==> src/rtl/instr_sequencer.sv <==
`default_nettype none
// ============================================================================
// Module   : instr_sequencer
// Brief    : Multi-cycle FETCH/DECODE/EXEC/MEM/WB phase sequencer with memory
//            handshakes, HALT, fetch/mem watchdog and retired-instruction count.
//            Optional single-step mode: define INSTR_SEQ_SINGLE_STEP_EN.
// Revision : 1.0 - initial release
// ============================================================================
module instr_sequencer #(
    parameter logic [4:0] OP_LOAD  = 5'b01010,
    parameter logic [4:0] OP_STORE = 5'b01011,
    parameter logic [4:0] OP_HALT  = 5'b11111,
    parameter int         TIMEOUT  = 16,
    parameter int         CNT_W    = 16
) (
    input  logic             clk,
    input  logic             rst_n,
`ifdef INSTR_SEQ_SINGLE_STEP_EN
    input  logic             step,
`endif
    input  logic             start,
    input  logic [4:0]       op,
    input  logic             fetch_ack,
    input  logic             mem_ack,
    output logic             fetch_req,
    output logic             mem_req,
    output logic             mem_we,
    output logic             t_fetch,
    output logic             t_decode,
    output logic             t_exec,
    output logic             t_mem,
    output logic             t_wb,
    output logic             reg_we,
    output logic             pc_inc,
    output logic             halted,
    output logic             timeout_err,
    output logic [CNT_W-1:0] instr_cnt,
    output logic [2:0]       state
);

    localparam logic [2:0] c_st_idle   = 3'd0;
    localparam logic [2:0] c_st_fetch  = 3'd1;
    localparam logic [2:0] c_st_decode = 3'd2;
    localparam logic [2:0] c_st_exec   = 3'd3;
    localparam logic [2:0] c_st_mem    = 3'd4;
    localparam logic [2:0] c_st_wb     = 3'd5;
    localparam logic [2:0] c_st_halt   = 3'd6;
`ifdef INSTR_SEQ_SINGLE_STEP_EN
    localparam logic [2:0] c_st_pause  = 3'd7;
    localparam logic [2:0] c_st_after_wb = c_st_pause;
`else
    localparam logic [2:0] c_st_after_wb = c_st_fetch;
`endif

    localparam int               c_wait_w    = (TIMEOUT > 1) ? $clog2(TIMEOUT) : 1;
    localparam bit               c_wdog_en   = (TIMEOUT > 0);
    localparam logic [c_wait_w-1:0] c_wait_last = c_wait_w'((TIMEOUT > 0) ? TIMEOUT - 1 : 0);

    logic [2:0]          r_state;
    logic [4:0]          r_op_q;
    logic [c_wait_w-1:0] r_wait;
    logic [2:0]          w_next_state;
    logic [4:0]          w_next_op;
    logic [c_wait_w-1:0] w_next_wait;
    logic                w_timeout;
`ifdef INSTR_SEQ_SINGLE_STEP_EN
    logic                r_step_d;
`endif

    assign state = r_state;

    // Wait counter is zero outside FETCH/MEM, so entering either starts from 0.
    always_comb begin
        w_next_state = r_state;
        w_next_op    = r_op_q;
        w_next_wait  = '0;
        w_timeout    = 1'b0;
        case (r_state)
            c_st_idle: begin
                if (start) w_next_state = c_st_fetch;
            end
            c_st_fetch: begin
                if (fetch_ack) begin
                    w_next_state = c_st_decode;
                end else if (c_wdog_en && (r_wait == c_wait_last)) begin
                    w_timeout    = 1'b1;
                    w_next_state = c_st_halt;
                end else begin
                    w_next_wait = r_wait + c_wait_w'(1);
                end
            end
            c_st_decode: begin
                w_next_op    = op;
                w_next_state = (op == OP_HALT) ? c_st_halt : c_st_exec;
            end
            c_st_exec: begin
                w_next_state = ((r_op_q == OP_LOAD) || (r_op_q == OP_STORE)) ? c_st_mem : c_st_wb;
            end
            c_st_mem: begin
                if (mem_ack) begin
                    w_next_state = c_st_wb;
                end else if (c_wdog_en && (r_wait == c_wait_last)) begin
                    w_timeout    = 1'b1;
                    w_next_state = c_st_halt;
                end else begin
                    w_next_wait = r_wait + c_wait_w'(1);
                end
            end
            c_st_wb: begin
                w_next_state = c_st_after_wb;
            end
            c_st_halt: begin
                w_next_state = c_st_halt;
            end
`ifdef INSTR_SEQ_SINGLE_STEP_EN
            c_st_pause: begin
                if (step && !r_step_d) w_next_state = c_st_fetch;
            end
`endif
            default: begin
                w_next_state = c_st_idle;
            end
        endcase
    end

    // Outputs are decoded from the next state so they line up with r_state
    // while still coming straight out of flops; async reset clears them at once.
    always_ff @(posedge clk or negedge rst_n) begin
        if (!rst_n) begin
            r_state     <= c_st_idle;
            r_op_q      <= '0;
            r_wait      <= '0;
            timeout_err <= 1'b0;
            instr_cnt   <= '0;
            fetch_req   <= 1'b0;
            mem_req     <= 1'b0;
            mem_we      <= 1'b0;
            t_fetch     <= 1'b0;
            t_decode    <= 1'b0;
            t_exec      <= 1'b0;
            t_mem       <= 1'b0;
            t_wb        <= 1'b0;
            reg_we      <= 1'b0;
            pc_inc      <= 1'b0;
            halted      <= 1'b0;
`ifdef INSTR_SEQ_SINGLE_STEP_EN
            r_step_d    <= 1'b0;
`endif
        end else begin
            r_state <= w_next_state;
            r_op_q  <= w_next_op;
            r_wait  <= w_next_wait;
            if (w_timeout) timeout_err <= 1'b1;
            if (r_state == c_st_wb) instr_cnt <= instr_cnt + CNT_W'(1);
            fetch_req <= (w_next_state == c_st_fetch);
            t_fetch   <= (w_next_state == c_st_fetch);
            t_decode  <= (w_next_state == c_st_decode);
            t_exec    <= (w_next_state == c_st_exec);
            mem_req   <= (w_next_state == c_st_mem);
            t_mem     <= (w_next_state == c_st_mem);
            mem_we    <= (w_next_state == c_st_mem) && (w_next_op == OP_STORE);
            t_wb      <= (w_next_state == c_st_wb);
            pc_inc    <= (w_next_state == c_st_wb);
            reg_we    <= (w_next_state == c_st_wb) && (w_next_op != OP_STORE);
            halted    <= (w_next_state == c_st_halt);
`ifdef INSTR_SEQ_SINGLE_STEP_EN
            r_step_d  <= step;
`endif
        end
    end

endmodule
`default_nettype wire

==> config.mk <==
export PLATFORM = ihp-sg13g2
export DESIGN_NAME = instr_sequencer
export DESIGN_NICKNAME = d
export VERILOG_FILES = /design/src/rtl/instr_sequencer.sv
export SDC_FILE = /design/constraint.sdc
export NUM_CORES = 1
export LEC_CHECK = 0
export BUFFER_PORTS_ARGS = -buffer_cell sg13g2_buf_4
export CAP_MARGIN = 10
export CORE_MARGIN = 20
export CORE_UTILIZATION = 53
export DETAILED_ROUTE_END_ITERATION = 8
export PLACE_DENSITY = 0.92
export SYNTH_ARGS = -nofsm -noshare
export SYNTH_HDL_FRONTEND = slang
export SYNTH_SLANG_ARGS = --single-unit
==> constraint.sdc <==
create_clock -name clk -period 1.2 [get_ports clk]
set_clock_uncertainty 0.05 [all_clocks]
set_input_delay 0.3 -clock clk [delete_from_list [all_inputs] [get_ports clk]]
set_output_delay 0.3 -clock clk [all_outputs]
set_load 0.005 [all_outputs]
==> flow_summary.toml, run 1 <==
[placed_design]
place.port_buffers = 40
dp_hpwl_mm = 4.10
pre_cts_ws_ns = 0.0343
place_congestion = 0.510

[logic_synthesis]
synth_seq_cells = 37
netlist_top_cells_area = "dfrbpq_1, xnor2_1, mux2_1"
syn_nets = 150
synth_cells = 140
ys_warn_count = 1
netlist_top_cells_count = "dfrbpq_1, xnor2_1, nand2_1"
netlist_area_um2 = 2870
yosysTopAreaCellShare_pct = 63.1
synth_top_cell_by_area = "dfrbpq_1"
ys_types = 23
ys.flop_type = "dfrbpq_1"
synth.avg_cell_area_um2 = 20.5
yosysMostFrequentCell = "dfrbpq_1"
ys_seq_area_share_pct = 63.1

[floorplanning]
dieArea_um2 = 12900
dieHeight_um = 114
start_util_pct = 57.5
die_w_um = 114
pin_count = 41
coreArea_um2 = 5000
taps = 0
row_count = 18

[sta]
worst_slack_ns = 0.0476
timing.fmax_ghz = 0.868
setup_viol = 0
drv_slew = 0
tightest_slew_ns = 0.229
fanout_violations = 0
min_period_ns = 1.15
final_hold_viol_count = 0
rsz0062_at_grt = "true"
min_period_over_period_pct = 96.0
slew_headroom_pct = 90.9

[cts]
cts-root-buf = "buf_4"
cts_hold_buf = 0
cts_made_buffers = 9
clk_latency_ns = 0.22
clk_pin_slew_worst_paths_ns = 0.04
cts_sinks = 37
cts_tree = "done"
cts_max_level = 3
clockBufferDepth = 2

[critical_path]
r2r_slack_ns = 0.05
regToRegEndpoint = "instr_cnt[15]$_DFFE_PN0P_"
worstSetupStartpointType = "flip-flop"
critical_path.startpoint = "instr_cnt[3]$_DFFE_PN0P_"
critPathKind = "reg -> reg"
path_max_fanout = 4
reg2regPathDepth = 5
endpoint = "instr_cnt[15]$_DFFE_PN0P_"
end_kind = "flip-flop"
cp_data_arrival_time_ns = 1.20
reg2reg_from = "instr_cnt[3]$_DFFE_PN0P_"
required_ns = 1.25

[job]
cap_violations = 0

[final_layout]
nNetsFinal = 217
diodes = 0
drive_gt1_share_pct = 26.9
regArea_um2 = 1820
syn_to_final_growth_pct = 29.7
nFillCells = 218
multiInputGateArea_um2 = 994

[grt]
grt_max_degree = 9
grt_usage_pct = 6.08
antenna_found_initial = 0
grt_pass1_vias = 1282
overflow = 0
grt_pass1_wl_mm = 8.22

[routing]
dr.pass1.iters = 4
route.detailed.drc = 0
dr_wl_metal3_mm = 2.42
wirelength_mm = 5.26
via_per_inst = 5.94
antenna_left = 0
wirelength_metal2_mm = 2.73
dr_total_vias = 1236
wl_per_cell_um = 25.3
drtIter0Drc = 72
dr_wl_metal4_um = 111

[power_and_ir_drop]
leakage_nw = 104
irDropWorstVdd_mv = 11.8
total_power_mw = 3.57
power_density_nw_per_um2 = 957

[min_path]
hp-class = "in -> reg"

[status]
status = "complete, no violations"
## layer usage
layer | part of all wire, % | global-route usage [%] | vias to the layer above
Metal3 | 46 | 9.75 | 28
Metal5 | 0 | 0 | -
Metal1 | - | - | 639
Metal2 | 52 | 15.2 | 569
Metal4 | 2.1 | 0 | 0
## timing repair
action                                  CTS  global route
endpoints found under the setup margin    3             8
gates resized for setup                   2             3
hold endpoints to repair                  0             0
pin swaps                                 5             3
gates cloned                              0             0
setup buffers                             2             0
## layout make-up
cell class | instances | area share (%)
Clock buffer | 9 | 3.50
Clock inverter | 3 | 0.438
Inverter | 9 | 1.31
Multi-Input combinational cell | 91 | 26.7
Sequential cell | 37 | 48.8
Timing Repair Buffer | 59 | 19.3
## cells by family after synthesis
family                    count (synthesis)  share of synthesized area, %
muxes                                     5                          3.16
and+or+nand+nor                          57                          18.2
AOI/OAI and AO/OA                        10                          3.47
xor gates and xnor gates                 19                          9.60
buffers and inverters                    12                          2.46
DFF                                      37                          63.1
## flip-flops by register name, indices dropped and copies added (netlist names), 3 cells and up
name	cells
state	3
instr_cnt	16
r_op_q	5
r_wait	4
## where the power goes
group          total (mW)  internal [mW]  switching [mW]
sequential           2.21           2.08           0.126
combinational       0.810          0.448           0.362
clock               0.550          0.282           0.268
total                3.57           2.81           0.756
## worst min-delay path by stage
| stage | endpoint | startpoint | depth (start not counted) | slack (ns) |
|---|---|---|---|---|
| after floorplan | timeout_err$_DFFE_PN0P_ | timeout_err$_DFFE_PN0P_ | 2 | 0.22 |
| after global placement | instr_cnt[15]$_DFFE_PN0P_ | instr_cnt[15]$_DFFE_PN0P_ | 1 | 0.22 |
| after detailed placement | instr_cnt[15]$_DFFE_PN0P_ | instr_cnt[15]$_DFFE_PN0P_ | 1 | 0.24 |
| after CTS | t_decode$_DFF_PN0_ | fetch_ack | 3 | 0.20 |
| after global routing | t_decode$_DFF_PN0_ | fetch_ack | 3 | 0.20 |
| final | t_decode$_DFF_PN0_ | fetch_ack | 3 | 0.21 |
## critical path, stage by stage (launching register included)
cell and delay (ns):
dfrbpq_2 0.21, nand4_1 0.17, or4_1 0.24, nor3_2 0.13, nand3_1 0.11, xnor2_1 0.11
## placed cells by master, fill, tap and decap left out, drive strengths merged
| master | instances |
|---|---|
| a221oi | 1 |
| nand2b | 2 |
| buf | 68 |
| inv | 12 |
| o21ai | 5 |
| nor3 | 7 |
| nor2b | 4 |
| nand2 | 12 |
| nand4 | 4 |
| dfrbpq | 37 |
| or4 | 1 |
| xnor2 | 13 |
| nand3 | 5 |
| and2 | 5 |
| a21oi | 2 |
| xor2 | 6 |
| nand3b | 2 |
| mux2 | 5 |
| nor2 | 11 |
| nor4 | 2 |
| and4 | 2 |
| a22oi | 2 |
## through the flow
stage | setup TNS [ns] | hold WS (ns) | utilization, % | cells | cell area (µm²)
floorplan | 0 | 0.217 | - | 140 | 2870
global placement | 0 | 0.223 | 71.2 | 194 | 3560
detailed placement | 0 | 0.239 | 71.2 | 194 | 3560
CTS | 0 | 0.202 | 74.5 | 208 | 3720
global route | -0.0816 | 0.196 | 74.6 | 208 | 3730
finish | 0 | 0.212 | 74.6 | 208 | 3730
(Power assumes the default switching activity.)
==> run 2, diff against run 1 <==
CORE_UTILIZATION = 54   (was 53)
CTS_BUF_LIST = sg13g2_buf_4   (was unset)
PLACE_DENSITY = 0.93   (was 0.92)
==> flow_summary.toml, run 2 (synthesized netlist as in run 1, its figures left out) <==
[status]
status = "complete, no violations"

[critical_path]
reg2reg_from = "instr_cnt[3]$_DFFE_PN0P_"
crit_family = "simple AND/OR/NAND/NOR gates"
end_kind = "flip-flop"
crit_buf_inv = 0
worstSetupStartpointType = "flip-flop"
reg2regPathDepth = 5
regToRegEndpoint = "instr_cnt[15]$_DFFE_PN0P_"
path_max_fanout = 4
r2r_slack_ns = 0.02
critPathKind = "reg -> reg"
critical-path-slowest-cell = "or4_1"
path_cells = "nand4_1 -> or4_1 -> nor3_2 -> nand3_1 -> xnor2_1"
cp_data_arrival_time_ns = 1.23
required_ns = 1.25
slowest_delay_ns = 0.25

[sta]
timing.fmax_ghz = 0.846
setup_viol = 0
finalSetupTns_ns = 0
rsz0062_at_grt = "true"
drv_slew = 0
final_hold_viol_count = 0
min_period_ns = 1.18
worst_slack_ns = 0.0173
slew_headroom_pct = 91.0
hold_ws_ns = 0.215
tightest_slew_ns = 0.226
min_period_over_period_pct = 98.6
fanout_violations = 0

[routing]
dr_wl_metal3_mm = 2.17
dr_wl_metal4_um = 69
route.detailed.drc = 0
antenna_left = 0
drtIter0Drc = 52
highest_layer = "Metal4"
wl_per_cell_um = 24.8
via_per_inst = 5.76
wirelength_metal2_mm = 2.83
wirelength_mm = 5.07
dr.pass1.iters = 4
dr_total_vias = 1175

[cts]
clockBufferDepth = 2
clk_latency_ns = 0.22
cts-root-buf = "buf_4"
cts_made_buffers = 9
cts_sinks = 37
cts_max_level = 3
clk_pin_slew_worst_paths_ns = 0.04
cts_tree = "done"

[final_layout]
regArea_um2 = 1810
syn_to_final_growth_pct = 28.5
nFillCells = 208
nNetsFinal = 213
layout_commonest_cell = "buf_4"
multiInputGateArea_um2 = 991
largest_reg_flops = 16
reg_top3 = "instr_cnt: 16 flops, r_op_q: 5 flops, r_wait: 4 flops"
drive_gt1_share_pct = 26.5
diodes = 0
largest-register = "instr_cnt"
layout_common_cells = "buf_4, dfrbpq_1, xnor2_1"

[grt]
grt_usage_pct = 5.94
antenna_found_initial = 0
grt_pass1_vias = 1194
grt_max_degree = 9
overflow = 0
grt_pass1_wl_mm = 7.96

[min_path]
worst_hold_path.num_cells = 3
hp-start = "fetch_ack"
hp-class = "in -> reg"
hold_path_end = "t_decode$_DFF_PN0_"

[job]
cap_violations = 0

[placed_design]
place.port_buffers = 40
pre_cts_ws_ns = 0.00948
dp_hpwl_mm = 4.09
place_congestion = 0.522

[power_and_ir_drop]
power_density_nw_per_um2 = 960
irDropWorstVdd_mv = 6.42
total_power_mw = 3.55
leakage_nw = 104

[floorplanning]
pin_count = 41
coreArea_um2 = 4930
die_w_um = 113
taps = 0
start_util_pct = 58.3
dieArea_um2 = 12800
dieHeight_um = 113
row_count = 18
run 2: changes by cell type in the layout (fill, tap and decap cells not counted):
cell      before  now
buf_1         18   12
nor2_1        10   11
buf_2          1    3
nor2_2         1    0
dfrbpq_2       3    0
dfrbpq_1      34   37
run 2: worst max path at each step:
| stage | start | to | slack (ns) | cells after the start |
|---|---|---|---|---|
| global placement | instr_cnt[3]$_DFFE_PN0P_ | instr_cnt[10]$_DFFE_PN0P_ | 0.1 | 5 |
| detailed placement | state[1]$_DFF_PN0_ | instr_cnt[15]$_DFFE_PN0P_ | 0.009 | 5 |
| global route | instr_cnt[3]$_DFFE_PN0P_ | instr_cnt[12]$_DFFE_PN0P_ | -0.07 | 6 |
| CTS | state[1]$_DFF_PN0_ | instr_cnt[15]$_DFFE_PN0P_ | 0.002 | 5 |
| finish | instr_cnt[3]$_DFFE_PN0P_ | instr_cnt[15]$_DFFE_PN0P_ | 0.02 | 5 |
| floorplan | state[0]$_DFF_PN0_ | instr_cnt[15]$_DFFE_PN0P_ | 0.06 | 5 |
run 2: layout make-up:
cell class,count,share of cell area (%)
sequential,37,49.1
multi-input combinational,91,26.8
timing repair buffer,55,18.8
clock buffer,9,3.54
inverter,9,1.33
clock inverter,3,0.442
run 2: report_power, final:
group	switching [mW]	internal, mW
Combinational	0.359	0.446
Sequential	0.117	2.08
Clock	0.265	0.282
Total	0.741	2.81
run 2: per-layer routing:
layer,track usage [%],up-vias
Metal1,-,632
Metal2,15.6,519
Metal3,8.97,24
Metal4,0,0
Metal5,0,-
run 2: repair_timing:
action / CTS / global route
hold buffers: 0 / 0
setup buffers: 0 / 1
gates resized for setup: 0 / 1
setup endpoints to repair: 0 / 6
run 2: stage by stage:
stage                     utilization (%)  std cells  instance area (µm²)
after floorplan                         -        140                 2870
after global placement               71.7        191                 3540
after detailed placement             71.7        191                 3540
after CTS                            74.7        203                 3690
after global routing                 74.9        204                 3690
final                                74.9        204                 3690
run 2: worst register-to-register path: stages, from the launching register on:
cell and delay [ns]:
dfrbpq_1 0.22, nand4_1 0.16, or4_1 0.25, nor3_2 0.15, nand3_1 0.13, xnor2_1 0.12
==> run 3, diff against run 2 <==
clock period = 1.3 ns   (was 1.2 ns; I/O delays follow)
==> flow_summary.toml, run 3 (synthesized netlist as in run 1, its figures left out) <==
[grt]
grt_usage_pct = 6.23
metal4_usage_pct = 0
busiest_layer = "Metal2"
overflow = 0
grt_max_degree = 9
grt_pass1_vias = 1276
grt_use_metal3_pct = 9.43
antenna_found_initial = 0
use_metal2_pct = 16.4
grt_pass1_wl_mm = 8.42

[floorplanning]
dieArea_um2 = 12800
start_util_pct = 58.3
coreArea_um2 = 4930
taps = 0
row_count = 18
pin_count = 41
dieHeight_um = 113
die_w_um = 113

[sta]
slew_headroom_pct = 91.3
finalSetupTns_ns = 0
fanout_violations = 0
min_period_over_period_pct = 94.7
final_hold_viol_count = 0
tightest_slew_ns = 0.218
worst_slack_ns = 0.0686
rsz0062_at_grt = "false"
drv_slew = 0
setup_viol = 0
min_period_ns = 1.23
hold_ws_ns = 0.240
timing.fmax_ghz = 0.812

[cts]
cts-root-buf = "buf_4"
cts_tree = "done"
cts_made_buffers = 9
clockBufferDepth = 2
cts_sinks = 37
clk_pin_slew_worst_paths_ns = 0.04
clk_latency_ns = 0.22
cts_max_level = 3

[final_layout]
nNetsFinal = 210
syn_to_final_growth_pct = 28.0
largest_reg_flops = 16
regArea_um2 = 1810
diodes = 0
reg_top3 = "instr_cnt: 16 flops, r_op_q: 5 flops, r_wait: 4 flops"
largest-register = "instr_cnt"
multiInputGateArea_um2 = 1000
layout_commonest_cell = "buf_4"
final_area_um2 = 3680
drive_gt1_share_pct = 25.9
layout_common_cells = "buf_4, dfrbpq_1, xnor2_1"
nFillCells = 210

[min_path]
hp-class = "reg -> reg"
hp-start = "instr_cnt[15]$_DFFE_PN0P_"

[critical_path]
end_kind = "flip-flop"
critical_path.startpoint = "state[2]$_DFF_PN0_"
reg2regPathDepth = 6
regToRegEndpoint = "mem_we$_DFF_PN0_"
critPathKind = "reg -> reg"
r2r_slack_ns = 0.07
path_max_fanout = 8
reg2reg_from = "state[2]$_DFF_PN0_"
worstSetupStartpointType = "flip-flop"
cp_data_arrival_time_ns = 1.24
endpoint = "mem_we$_DFF_PN0_"
required_ns = 1.31

[routing]
wl_per_cell_um = 26.1
dr.pass1.iters = 4
antenna_left = 0
wirelength_mm = 5.26
route.detailed.drc = 0
dr_total_vias = 1206
drtIter0Drc = 104
via_per_inst = 6.00

[power_and_ir_drop]
total_power_mw = 3.28
irDropWorstVdd_mv = 7.88
power_density_nw_per_um2 = 891
leakage_nw = 105

[placed_design]
pre_cts_ws_ns = 0.0893
place_congestion = 0.524
place.port_buffers = 40
dpl-instance-area_um2 = 3520
dp_hpwl_mm = 4.26

[status]
status = "complete, no violations"

[job]
cap_violations = 0
-- run 3: cell count changes in the layout (fill, tap and decap cells not counted), sizes merged --
cell  delta
buf      -3
-- run 3: what timing repair did --
| action | CTS | global route |
|---|---|---|
| resized for setup | 0 | 1 |
| setup buffers | 0 | 0 |
| endpoints found under the setup margin | 0 | 1 |
| hold buffers | 0 | 0 |
-- run 3: routing by layer --
layer,vias up,wire [µm]
Metal3,39,2240
Metal2,545,2860
Metal4,0,160
Metal1,622,-
Metal5,-,0
-- run 3: cell type report --
class	count	area share, %
clock buffers	9	3.55
clock inverters	3	0.444
inverters	9	1.33
multi-input cells	91	27.2
flip-flops and latches	37	49.3
repair buffers	52	18.2
-- run 3: power breakdown --
part           switching [mW]  total, mW  internal, mW
clock                   0.252      0.512         0.260
combinational           0.325      0.722         0.397
sequential              0.126       2.04          1.92
total                   0.703       3.28          2.58
-- run 3: how the worst min path moves through the flow --
stage	cells after the start	endpoint	slack, ns
4_1_cts	2	r_op_q[1]$_DFF_PN0_	0.24
3_5_place_dp	2	timeout_err$_DFFE_PN0P_	0.23
2_1_floorplan	2	timeout_err$_DFFE_PN0P_	0.22
6_report	1	instr_cnt[15]$_DFFE_PN0P_	0.24
3_3_place_gp	1	instr_cnt[15]$_DFFE_PN0P_	0.22
5_1_grt	2	r_op_q[1]$_DFF_PN0_	0.23
-- run 3: worst max-delay path, cell delays in order (launching register included) --
cell and delay [ns]:
dfrbpq_1 0.19, buf_1 0.18, nand2b_1 0.15, nor2_1 0.06, a22oi_1 0.11, nand3b_1 0.15
nor4_1 0.19
-- run 3: per-stage QoR --
stage / std cells / util (%)
2_1_floorplan: 140 / -
3_3_place_gp: 189 / 71.4
3_5_place_dp: 189 / 71.4
4_1_cts: 201 / 74.4
5_1_grt: 201 / 74.6
6_report: 201 / 74.6
